[src/rtl/arith_pkg.sv]
// Shared arithmetic-library types: serial subtractor FSM states and counter sizing.
package arith_pkg;

  typedef enum logic [1:0] {
    IDLE,
    SHIFT,
    DONE
  } sub_state_t;

  // Bit-counter width for a WIDTH-bit serial operation (never narrower than 1)
  function automatic int cnt_w(input int w);
    return (w > 1) ? $clog2(w) : 1;
  endfunction

endpackage

[src/rtl/full_subtractor.sv]
// 1-bit full subtractor cell: a - b - borrow_in.
module full_subtractor (
  input  logic A,
  input  logic B,
  input  logic Bin,
  output logic f_diff,
  output logic f_borrow
);

  assign f_diff   = A ^ B ^ Bin;
  assign f_borrow = (~A & B) | (~(A ^ B) & Bin);

endmodule

[src/rtl/serial_subtractor.sv]
// Bit-serial a - b - bin, LSB first, one bit per clock through a single cell.
// Result is latched into dedicated output registers so diff/bout stay put while shifting.
module serial_subtractor
  import arith_pkg::*;
#(
  parameter int WIDTH = 4
) (
  input  logic             clk,
  input  logic             rst,
  input  logic             in_valid,
  output logic             in_ready,
  input  logic [WIDTH-1:0] a,
  input  logic [WIDTH-1:0] b,
  input  logic             bin,
  output logic             out_valid,
  input  logic             out_ready,
  output logic [WIDTH-1:0] diff,
  output logic             bout
);

  localparam int CW = cnt_w(WIDTH);

  sub_state_t       state, state_nxt;
  logic [CW-1:0]    cnt;
  logic [WIDTH-1:0] a_sr, b_sr, d_sr, diff_q;
  logic             br, bout_q;
  logic             cell_d, cell_br;
  logic             last;

  full_subtractor u_fs (
    .A       (a_sr[0]),
    .B       (b_sr[0]),
    .Bin     (br),
    .f_diff  (cell_d),
    .f_borrow(cell_br)
  );

  assign last = (cnt == CW'(WIDTH - 1));

  always_ff @(posedge clk) begin
    if (rst) state <= IDLE;
    else     state <= state_nxt;
  end

  always_comb begin
    state_nxt = state;
    case (state)
      IDLE:    if (in_valid)  state_nxt = SHIFT;
      SHIFT:   if (last)      state_nxt = DONE;
      DONE:    if (out_ready) state_nxt = IDLE;
      default:                state_nxt = IDLE;
    endcase
  end

  always_ff @(posedge clk) begin
    if (rst) begin
      cnt    <= '0;
      a_sr   <= '0;
      b_sr   <= '0;
      d_sr   <= '0;
      br     <= 1'b0;
      diff_q <= '0;
      bout_q <= 1'b0;
    end else begin
      case (state)
        IDLE: if (in_valid) begin
          a_sr <= a;
          b_sr <= b;
          br   <= bin;
          cnt  <= '0;
        end
        SHIFT: begin
          a_sr <= a_sr >> 1;
          b_sr <= b_sr >> 1;
          d_sr <= {cell_d, d_sr[WIDTH-1:1]};
          br   <= cell_br;
          cnt  <= cnt + CW'(1);
          // Final bit: publish the completed word and borrow together
          if (last) begin
            diff_q <= {cell_d, d_sr[WIDTH-1:1]};
            bout_q <= cell_br;
          end
        end
        default: ;
      endcase
    end
  end

  // in_ready is masked by rst so it reads 0 for the whole reset window
  assign in_ready  = (state == IDLE) && !rst;
  assign out_valid = (state == DONE);
  assign diff      = diff_q;
  assign bout      = bout_q;

endmodule

[config.mk]
export PLATFORM = asap7
export DESIGN_NAME = serial_subtractor
export DESIGN_NICKNAME = d
export VERILOG_FILES = /design/src/rtl/arith_pkg.sv /design/src/rtl/full_subtractor.sv /design/src/rtl/serial_subtractor.sv
export SDC_FILE = /design/constraint.sdc
export NUM_CORES = 1
export LEC_CHECK = 0
export ABC_AREA = 1
export BUFFER_PORTS_ARGS = -buffer_cell BUFx4_ASAP7_75t_R
export CAP_MARGIN = 20
export CORE_ASPECT_RATIO = 1.1
export CORE_MARGIN = 1
export CORE_UTILIZATION = 50
export CORNER = TC
export DETAILED_ROUTE_END_ITERATION = 6
export PLACE_DENSITY = 0.74
export RECOVER_POWER = 25
export SYNTH_ARGS = -nofsm -noshare
export SYNTH_HDL_FRONTEND = slang
export SYNTH_SLANG_ARGS = --single-unit
[constraint.sdc]
# times in ps, capacitances in fF
create_clock -name clk -period 170 [get_ports clk]
set_input_delay 34 -clock clk [delete_from_list [all_inputs] [get_ports clk]]
set_output_delay 34 -clock clk [all_outputs]
set_load 0.5 [all_outputs]
* Yosys cells after proc, flatten, opt, wreduce, memory -nomap -nowiden *
Cells that the tools add are included.

storage, ports and cells
  register bits = 22
  latch bits = 0
  bits in writable memories = 0
  bits in read-only memories = 0
  input port bits = 13
  output and inout bits = 7
  logic and storage cells = 41
  memories kept = 0

cells by class
  add/subtract/negate cells = 1
  multipliers = 0
  div/mod/pow operators = 0
  magnitude comparators = 0
  eq/ne operators = 6
  shift-type cells = 0
  muxes and demuxes = 12
  bitwise operators = 7
  reduce and logical (&&, ||, !) cells = 7

operator list
  operator             count
  $pmux 4 s2           2
  $mux 2               4
  $mux 4               2
  $pmux 2 s3           1
  $eq 2x2->1 const B   2
  $ne 2x2->1 const B   2
  $pmux 2 s2           1
  $reduce_and 2->1     2
  $reduce_and 3->1     1
  $add 2x1->2 const B  1
  $and 1x1->1          2
  $eq 2x1->1 const B   1
  $logic_not 2->1      1
  $ne 2x1->1 const B   1
  $not 1->1            2
  $pmux 1 s2           1
  $reduce_bool 2->1    1
  $xor 1x1->1          2
  $logic_and 1x1->1    1
  $logic_not 1->1      1
  $mux 1               1
  $or 1x1->1           1

* Logic depth before layout (Yosys ltp) *
Gate-level depths: netlist (run 1).

  depth in word-level cells = 5
  mapped depth = 6
  depth with buffers taken out = 5

* Modules after synthesis *
From an unflattened synthesis (run 1), not the netlist that was laid out.

unflattened totals
  cell total of the unflattened synthesis = 133
  area, all modules = 16.198 um^2

by module, submodules not included
  module             times used  cells an instance  area each (um^2)  seq. area each (um^2)
  serial_subtractor  1           130                15.848            6.124
  full_subtractor    1           3                  0.350             0.000

* Worst setup path before layout (run 1) *
OpenSTA, ideal clock, no wires.

  path kind = register -> register
  start = register state[1]
  end = register diff_q[3], in the netlist diff[3]
  library setup time = 20.4 ps
  arrival time = 177.6 ps
  data required time = 149.6 ps
  path slack = -28.0 ps
  stages on the path, launching flop included = 7
  path buffers = 1
  period minus slack after synthesis = 198.0 ps
  cells stage by stage = DFFHQNx1 > INVx2 > NOR2x2 > NAND2x2 > BUFx6f > AND2x2 > NOR2x2

on the way
  word-level cells in the longest chain between the ends = 2

RTL lines
  element                            RTL line                 source
  start: declaration                 serial_subtractor.sv:23  sub_state_t state, state_nxt;
  start signal: assignment           serial_subtractor.sv:42  else state <= state_nxt;
  $eq 2x1->1                         serial_subtractor.sv:65  case (state)
  $reduce_and 2->1 (no source line)  n/a
  end signal: assignment             serial_subtractor.sv:80  diff_q <= {cell_d, d_sr[WIDTH-1:1]};
  end: declaration                   serial_subtractor.sv:25  logic [WIDTH-1:0] a_sr, b_sr, d_sr, diff_q;

No other way between the ends.
A chain may end at the register's enable or synchronous reset.

* Final worst setup path (run 1) *
  start = register state[1]
  end = output in_ready

on the way
  word-level cells in the longest chain between the ends = 2

RTL lines
  element            RTL line                 source
  $logic_not 2->1    serial_subtractor.sv:90  assign in_ready = (state == IDLE) && !rst;
  $logic_and 1x1->1  serial_subtractor.sv:90
  end: declaration   serial_subtractor.sv:11  output logic in_ready,

No other way between the ends.

==> results of run 1 <==
## per-layer routing
metal	wire length, µm	part of all wire [%]
M4	13	4.3
M2	115	38
M3	155	51
M6	0	0
M5	16	5.3
M7	0	0
## worst register-to-register path: cells and delay by family, from the launching register on
kind,cells,stage delay [ps]
flip-flops,1,71
buffers and inverters,3,70
AO/OA/AOI/OAI,3,51
## cells in the mapped netlist (all sizes together)
cell     n
INV     32
AOI21   30
DFFHQN  21
OAI21   13
NOR2    11
NAND2   10
BUF      6
AND2     5
AO21     3
FA       1
OA21     1
OR3      1
## registers in the layout, summed over array words and instances, names as in the netlist
| name | count |
|---|---|
| a_sr | 4 |
| b_sr | 4 |
| bout | 1 |
| br | 1 |
| cnt | 2 |
| d_sr | 3 |
| diff | 4 |
| state | 2 |
## logic make-up after synthesis
logic type | Yosys count | synth area share [%]
compound gates | 47 | 32.4
fa+ha+maj | 1 | 1.23
buf+inv | 38 | 13.2
flops | 21 | 36.8
simple gates | 27 | 16.3
## cell type report
class / count / area (µm²) / share of cell area (%)
well taps: 44 / 1.28 / 5.41
multi-input cells: 76 / 8.85 / 37.3
flip-flops and latches: 21 / 6.14 / 25.9
inverters: 32 / 1.52 / 6.39
repair buffers: 54 / 5.53 / 23.3
clock buffers: 4 / 0.423 / 1.78
## per-stage QoR
stage          instance area (µm²)  TNS, ps  hold WS (ps)  utilization [%]
2_1_floorplan                 16.7     -330          43.8                -
3_3_place_gp                  20.5     -204          56.5             63.2
3_5_place_dp                  20.5     -247          58.0             63.2
4_1_cts                       23.3     -646          1.27             71.9
5_1_grt                       23.7     -929          7.62             73.3
6_report                      23.7     -765          9.02             73.3
## path summary, 6_finish.rpt
path	endpoint	slack, ps	depth (start not counted)
worst max-delay path	in_ready	-55	4
worst min-delay path	state[1]	9	3
worst max register to register	a_sr[1]	-34	6
worst min register to register	d_sr[1]	56	1
## power by group through the flow
stage / Combinational [W] / Sequential [W] / Clock [W]
2_1_floorplan: 0.0000608 / 0.000169 / 0
3_3_place_gp: 0.0000811 / 0.000170 / 0
3_5_place_dp: 0.0000821 / 0.000170 / 0
4_1_cts: 0.0000971 / 0.000163 / 0.0000905
5_1_grt: 0.000102 / 0.000163 / 0.0000952
6_report: 0.0000975 / 0.000163 / 0.0000904
## placed cells by master (no fill, tap or decap), drive strengths merged
| cell type | instances |
|---|---|
| NAND2 | 11 |
| AO21 | 3 |
| AOI21 | 30 |
| OR3 | 1 |
| FA | 1 |
| DFFHQN | 21 |
| OAI21 | 13 |
| BUF | 58 |
| OA21 | 1 |
| AND2 | 5 |
| INV | 32 |
| NOR2 | 11 |
## timing repair
| action | CTS | global route |
|---|---|---|
| endpoints found under the setup margin | 28 | 28 |
| setup buffers | 15 | 4 |
| hold endpoints to repair | 0 | 1 |
| hold buffers | 0 | 1 |
| pin swaps | 16 | 8 |
| gates cloned | 2 | 0 |
| resized for setup | 26 | 1 |
==> impl_metrics.env, run 1 <==
export IMPL_status="complete, but fails checks"
export IMPL_violations="setup timing"
export IMPL_row_count=22
export IMPL_yosysSeqAreaShare_pct=36.8
export IMPL_ir_worst_vdd_mv=8.39
export IMPL_arrival_ps=191
export IMPL_nets=202
export IMPL_busiest_layer="M3"
export IMPL_r2r_start="state[0]"
export IMPL_combPwrFrac_pct=27.8
export IMPL_worstPathCellList="BUFx3, NAND2x2, NOR2x1, BUFx4f"
export IMPL_tritoncts="built"
export IMPL_grtUsagem2_pct=12.8
export IMPL_antenna_cells=0
export IMPL_synthDistinctLibCells=16
export IMPL_core_area_um2=32.4
export IMPL_p_clk_share_pct=25.8
export IMPL_final_max_slew_viol_count=0
export IMPL_syn_instance_count=134
export IMPL_rsz0062_at_grt="yes"
export IMPL_pin_count=20
export IMPL_cts_buffers=3
export IMPL_critical_path_peak_fanout=3
export IMPL_clock_latency_ps=50
export IMPL_place_gp_congestion=0.467
export IMPL_critPathBufInv=2
export IMPL_clock_skew_ps=4.65
export IMPL_dieWidth_um=7.50
export IMPL_gr_total_overflow=0
export IMPL_wire_per_inst_um=1.30
export IMPL_use_m3_pct=14.1
export IMPL_critPathSlowestCell="DFFHQNx1"
export IMPL_use_m4_pct=2.22
export IMPL_drt_initial_drc_count=24
export IMPL_post_route_min_period_ps=225
export IMPL_synth_warning_count=1
export IMPL_fill_cells=179
export IMPL_avgSynthCellArea_um2=0.124
export IMPL_seqPwrFrac_pct=46.4
export IMPL_dieArea_um2=60.3
export IMPL_cp_top_family="flip-flops"
export IMPL_finalCritPeriodShare_pct=132
export IMPL_cap_violations=0
export IMPL_htreeDepth=1
export IMPL_drive_above_1_share_pct=43.3
export IMPL_clk_path_buf_depth=2
export IMPL_grt_pass1_vias=1311
export IMPL_dp_slack_ps=-18.1
export IMPL_setup_slack_ps=-55.2
export IMPL_viasPerCell=5.22
export IMPL_drc_errors=0
export IMPL_postRouteAntennaNets=0
export IMPL_yosysTopAreaCell="DFFHQNx1"
export IMPL_slowest_delay_ps=69
export IMPL_synth_area_leaders="DFFHQNx1, AOI21x1, OAI21x1"
export IMPL_grt_pass1_wl_um=526
export IMPL_cp_required_ps=136
export IMPL_internal_power_w=0.000246
export IMPL_finalHoldViolCount=0
export IMPL_layoutNonFillerInstCount=231
export IMPL_clk_pin_slew_worst_paths_ps=39
export IMPL_syn_area_um2=16.6
export IMPL_start_util_pct=51.3
export IMPL_tightest_slew_ps=94.4
export IMPL_p_leak_nw=23.4
export IMPL_setup_worst_path_end_class="output pin"
export IMPL_switching_share_pct=30.0
export IMPL_synth_fp_nets=148
export IMPL_synth_top_cell_area_share_pct=36.8
export IMPL_timing_fmax_mhz=4440
export IMPL_vias=1206
export IMPL_dp_hpwl_um=203
export IMPL_crit_path_start="state[1]"
export IMPL_crit_type="register to output pin"
export IMPL_area_delta_synth_final_pct=42.8
export IMPL_start_kind="register"
export IMPL_finalSetupViolCount=28
export IMPL_ys_ff_latch=21
export IMPL_numPortBuffers=19
export IMPL_clk_root_buffer_cell="BUFx2"
export IMPL_die_height_um=8.05
export IMPL_powerDensity_nw_per_um2=14800
export IMPL_power_switching_w=0.000105
export IMPL_grt_max_degree=15
export IMPL_cts_sinks=21
export IMPL_relSlewSlack_pct=70.5
export IMPL_dp_cells=205
export IMPL_hp_class="input pin to register"
export IMPL_finalPower_w=0.000351
export IMPL_hp_start="out_ready"
export IMPL_grt_total_usage_pct=6.74
export IMPL_routed_wl_um=301
export IMPL_drt_first_pass_iters=2
No activity file was read; power rests on OpenSTA's default activity.
==> run 2: changes to the inputs <==
--- a/config.mk
+++ b/config.mk
@@ -13,6 +13,8 @@
 export CORE_UTILIZATION = 50
 export CORNER = TC
 export DETAILED_ROUTE_END_ITERATION = 6
+export GPL_ROUTABILITY_DRIVEN = 0
+export HOLD_SLACK_MARGIN = 10.0
 export PLACE_DENSITY = 0.74
 export RECOVER_POWER = 25
 export SYNTH_ARGS = -nofsm -noshare
==> run 2 against run 1 <==
The run still ends with setup timing unresolved. Hold slack better by 8.4 ps. Design area grew 0.92%. Routed wire length unchanged. Register-to-register slack about the same. Via count grew 1.1%. Count of clock-buffer cells in the layout stayed put. Combinational power grew 1%. Fmax fell by 0.17%. Critical endpoint unchanged.
==> impl_metrics.env, run 2 (synthesized netlist as in run 1, its figures left out) <==
export IMPL_status="complete, but fails checks"
export IMPL_violations="setup timing"
export IMPL_cts_sinks=21
export IMPL_start_kind="register"
export IMPL_grt_pass1_vias=1316
export IMPL_crit_type="register to output pin"
export IMPL_timing_fmax_mhz=4430
export IMPL_pin_count=20
export IMPL_ir_worst_vdd_mv=8.40
export IMPL_rsz0062_at_grt="yes"
export IMPL_postRouteAntennaNets=0
export IMPL_cts_buffers=3
export IMPL_nets=205
export IMPL_viasPerCell=5.21
export IMPL_cp_top_family="flip-flops"
export IMPL_p_leak_nw=23.7
export IMPL_critical_path_peak_fanout=3
export IMPL_start_util_pct=51.3
export IMPL_dp_hpwl_um=203
export IMPL_powerDensity_nw_per_um2=14700
export IMPL_finalSetupViolCount=28
export IMPL_hp_class="input pin to register"
export IMPL_grt_pass1_wl_um=528
export IMPL_dieArea_um2=60.3
export IMPL_drt_first_pass_iters=2
export IMPL_tightest_slew_ps=95.2
export IMPL_layout_common_cells="AOI21x1, INVx1, BUFx3"
export IMPL_core_area_um2=32.4
export IMPL_antenna_cells=0
export IMPL_clock_latency_ps=49
export IMPL_finalCritPeriodShare_pct=133
export IMPL_cp_required_ps=136
export IMPL_dp_cells=205
export IMPL_clk_root_buffer_cell="BUFx2"
export IMPL_layout_commonest_cell="AOI21x1"
export IMPL_slowest_delay_ps=69
export IMPL_critPathBufInv=2
export IMPL_htreeDepth=1
export IMPL_layoutNonFillerInstCount=234
export IMPL_vias=1219
export IMPL_critPathSlowestCell="DFFHQNx1"
export IMPL_die_height_um=8.05
export IMPL_relSlewSlack_pct=70.3
export IMPL_drt_initial_drc_count=24
export IMPL_final_setup_tns_ps=-764
export IMPL_cap_violations=0
export IMPL_drc_errors=0
export IMPL_routed_wl_um=301
export IMPL_numPortBuffers=19
export IMPL_clk_pin_slew_worst_paths_ps=39
export IMPL_drive_above_1_share_pct=44.2
export IMPL_row_count=22
export IMPL_grt_max_degree=15
export IMPL_worstPathCellList="BUFx3, NAND2x2, NOR2x1, BUFx4f"
export IMPL_finalHoldViolCount=0
export IMPL_dieWidth_um=7.50
export IMPL_tritoncts="built"
export IMPL_post_route_min_period_ps=226
export IMPL_area_delta_synth_final_pct=44.1
export IMPL_arrival_ps=192
export IMPL_clk_path_buf_depth=2
export IMPL_final_max_slew_viol_count=0
export IMPL_grt_total_usage_pct=6.76
export IMPL_gr_total_overflow=0
export IMPL_wire_per_inst_um=1.29
export IMPL_setup_slack_ps=-55.5
export IMPL_clock_skew_ps=4.60
export IMPL_setup_worst_path_end_class="output pin"
==> run 2: cell count changes in the layout (fill, tap and decap cells not counted) <==
cell and change:
BUFx2 +3
==> run 2: metal layers <==
layer  routed length (µm)  track usage, %  part of all wire (%)
M4                     15            2.09                   5.0
M6                      0               0                     0
M2                    112            12.9                    37
M5                     16            3.69                   5.3
M7                      0               0                     0
M3                    156            14.2                    52
==> run 2: layout make-up <==
type | instances | area [µm²]
fillers | 173 | 8.44
clock buffers | 4 | 0.423
multi-input cells | 76 | 8.85
inverters | 32 | 1.52
well taps | 44 | 1.28
flip-flops and latches | 21 | 6.14
repair buffers | 57 | 5.74
==> run 2: per-stage QoR <==
| stage | utilization [%] | total power, W | instance area (µm²) | hold WS (ps) | worst slack (ps) |
|---|---|---|---|---|---|
| floorplan | - | 0.000230 | 16.7 | 43.8 | -27.6 |
| global placement | 63.2 | 0.000251 | 20.5 | 56.5 | -15.3 |
| detailed placement | 63.2 | 0.000252 | 20.5 | 58.0 | -18.1 |
| CTS | 72.3 | 0.000351 | 23.4 | 10.0 | -55.5 |
| finish | 73.9 | 0.000352 | 24.0 | 17.5 | -55.5 |
| global route | 73.9 | 0.000362 | 24.0 | 15.5 | -62.6 |
==> run 2: power breakdown <==
part	switching [W]	internal, W
clock network	0.0000476	0.0000429
logic	0.0000522	0.0000463
registers	0.00000554	0.000157
total	0.000105	0.000247
==> run 2: final timing paths <==
path	start	to	slack, ps	cells past startpoint
min reg2reg	d_sr[2]	d_sr[1]	56	1
min	rst	a_sr[3]	17	3
max reg2reg	state[1]	state[0]	-34	6
max	state[1]	in_ready	-56	4
==> run 2: repair_timing <==
item / CTS / global route
hold buffers: 2 / 2
setup buffers: 15 / 4
pin swaps: 16 / 8
gates resized for setup: 26 / 1
endpoints found under the hold margin: 3 / 2
gates cloned: 2 / 0
endpoints found under the setup margin: 28 / 28
==> run 2: tightest hold or removal path: stages <==
cell,delay [ps]
BUFx2,13
BUFx4,28
AOI21x1,10
==> run 3: changes to the inputs <==
--- a/config.mk
+++ b/config.mk
@@ -12,9 +12,11 @@
 export CORE_MARGIN = 1
 export CORE_UTILIZATION = 50
 export CORNER = TC
+export CTS_CLUSTER_DIAMETER = 20
 export DETAILED_ROUTE_END_ITERATION = 6
 export GPL_ROUTABILITY_DRIVEN = 0
 export HOLD_SLACK_MARGIN = 10.0
+export MAX_ROUTING_LAYER = M5
 export PLACE_DENSITY = 0.74
 export RECOVER_POWER = 25
 export SYNTH_ARGS = -nofsm -noshare
==> run 3 against run 2 <==
Sequential share of layout area is 0.12 points lower. Sequential power about the same. Count of clock-buffer cells in the layout unchanged. Routed wire length shrank 5.0%. The flow still finishes with violations (setup timing). Worst setup slack better by 1.1 ps. Sequential cell count stayed put.
==> impl_metrics.env, run 3 (synthesized netlist as in run 1, its figures left out) <==
export IMPL_layout_common_cells="AOI21x1, BUFx3, INVx1"
export IMPL_clk_path_buf_depth=2
export IMPL_ir_worst_vdd_mv=9.67
export IMPL_rsz0062_at_grt="yes"
export IMPL_dieWidth_um=7.50
export IMPL_p_leak_nw=23.7
export IMPL_fill_cells=163
export IMPL_crit_type="register to output pin"
export IMPL_numPortBuffers=19
export IMPL_dieArea_um2=60.3
export IMPL_register_area_um2=6.14
export IMPL_tightest_slew_ps=93.2
export IMPL_clk_pin_slew_worst_paths_ps=38
export IMPL_postLayoutCellArea_um2=24.1
export IMPL_wire_per_inst_um=1.23
export IMPL_antenna_cells=0
export IMPL_finalPower_w=0.000351
export IMPL_switching_share_pct=29.9
export IMPL_dp_hpwl_um=200
export IMPL_layout_commonest_cell="AOI21x1"
export IMPL_drive_above_1_share_pct=46.0
export IMPL_power_switching_w=0.000105
export IMPL_status="complete, but fails checks"
export IMPL_critical_path_peak_fanout=3
export IMPL_finalSetupViolCount=28
export IMPL_setup_worst_path_end_class="output pin"
export IMPL_htreeDepth=1
export IMPL_grt_pass1_wl_um=507
export IMPL_start_kind="register"
export IMPL_hp_class="input pin to register"
export IMPL_cts_sinks=21
export IMPL_start_util_pct=51.3
export IMPL_viasPerCell=5.15
export IMPL_grt_total_usage_pct=8.06
export IMPL_dp_slack_ps=-17.5
export IMPL_vias=1199
export IMPL_p_clk_share_pct=25.3
export IMPL_postRouteAntennaNets=0
export IMPL_arrival_ps=190
export IMPL_violations="setup timing"
export IMPL_timing_fmax_mhz=4450
export IMPL_cts_buffers=3
export IMPL_clk_root_buffer_cell="BUFx2"
export IMPL_seqPwrFrac_pct=46.4
export IMPL_relSlewSlack_pct=70.9
export IMPL_routed_wl_um=286
export IMPL_clock_skew_ps=4.56
export IMPL_core_area_um2=32.4
export IMPL_area_delta_synth_final_pct=44.8
export IMPL_internal_power_w=0.000246
export IMPL_die_height_um=8.05
export IMPL_drt_initial_drc_count=19
export IMPL_finalCritPeriodShare_pct=132
export IMPL_combPwrFrac_pct=28.2
export IMPL_drc_errors=0
export IMPL_nets=204
export IMPL_grt_pass1_vias=1300
export IMPL_final_setup_tns_ps=-652
export IMPL_final_max_slew_viol_count=0
export IMPL_pin_count=20
export IMPL_cp_required_ps=136
export IMPL_placed_cell_area_um2=20.5
export IMPL_gr_total_overflow=0
export IMPL_setup_slack_ps=-54.5
export IMPL_finalHoldViolCount=0
export IMPL_multi_input_area_um2=9.08
export IMPL_row_count=22
export IMPL_tritoncts="built"
export IMPL_grt_max_degree=15
export IMPL_post_route_min_period_ps=224
export IMPL_drt_first_pass_iters=2
export IMPL_clock_latency_ps=48
export IMPL_cap_violations=0
export IMPL_powerDensity_nw_per_um2=14600
## run 3: changes by cell type in the layout (fill, tap and decap cells not counted), sizes merged
cell / change
BUF: -1
## run 3: metrics by stage
stage | hold WS (ps) | util (%) | std cells
2_1_floorplan | 43.8 | - | 134
3_3_place_gp | 56.6 | 63.2 | 205
3_5_place_dp | 56.5 | 63.2 | 205
4_1_cts | 11.0 | 71.5 | 226
5_1_grt | 10.8 | 74.3 | 233
6_report | 11.9 | 74.3 | 233
## run 3: timing repair
item | in CTS | in global routing
hold endpoints to repair | 2 | 2
pin swaps | 10 | 9
resized for setup | 23 | 9
endpoints found under the setup margin | 28 | 28
hold buffers | 1 | 2
setup buffers | 14 | 7
gates cloned | 2 | 0
## run 3: layer usage
layer,wire [µm],GRT usage [%]
M7,0,-
M6,0,-
M5,9,2.12
M4,13,1.68
M3,160,13.7
M2,102,12.4
## run 3: power by group through the flow
stage / logic, W / clock network [W] / registers, W
after floorplan: 0.0000608 / 0 / 0.000169
after global routing: 0.000104 / 0.0000929 / 0.000164
final: 0.0000991 / 0.0000890 / 0.000163
after detailed placement: 0.0000821 / 0 / 0.000170
after global placement: 0.0000811 / 0 / 0.000170
after CTS: 0.0000952 / 0.0000893 / 0.000163
## run 3: path summary, 6_finish.rpt
kind / from / to / slack, ps / cells after the start
worst max-delay path: state[1] / in_ready / -54 / 4
worst min-delay path: b[3] / b_sr[3] / 12 / 3
worst max register to register: state[0] / a_sr[1] / -31 / 5
worst min register to register: d_sr[2] / d_sr[1] / 56 / 1
## run 3: area by class of cell
type | count | area share (%)
Tap cell | 44 | 5.33
Sequential cell | 21 | 25.5
Clock buffer | 4 | 1.76
Multi-Input combinational cell | 76 | 37.7
Timing Repair Buffer | 56 | 23.3
Inverter | 32 | 6.36
## run 3: worst max-delay path, cell delays in order (launching register included)
cell and delay [ps]:
DFFHQNx1 68, BUFx3 29, NAND2x2 12, NOR2x1 14, BUFx4f 19
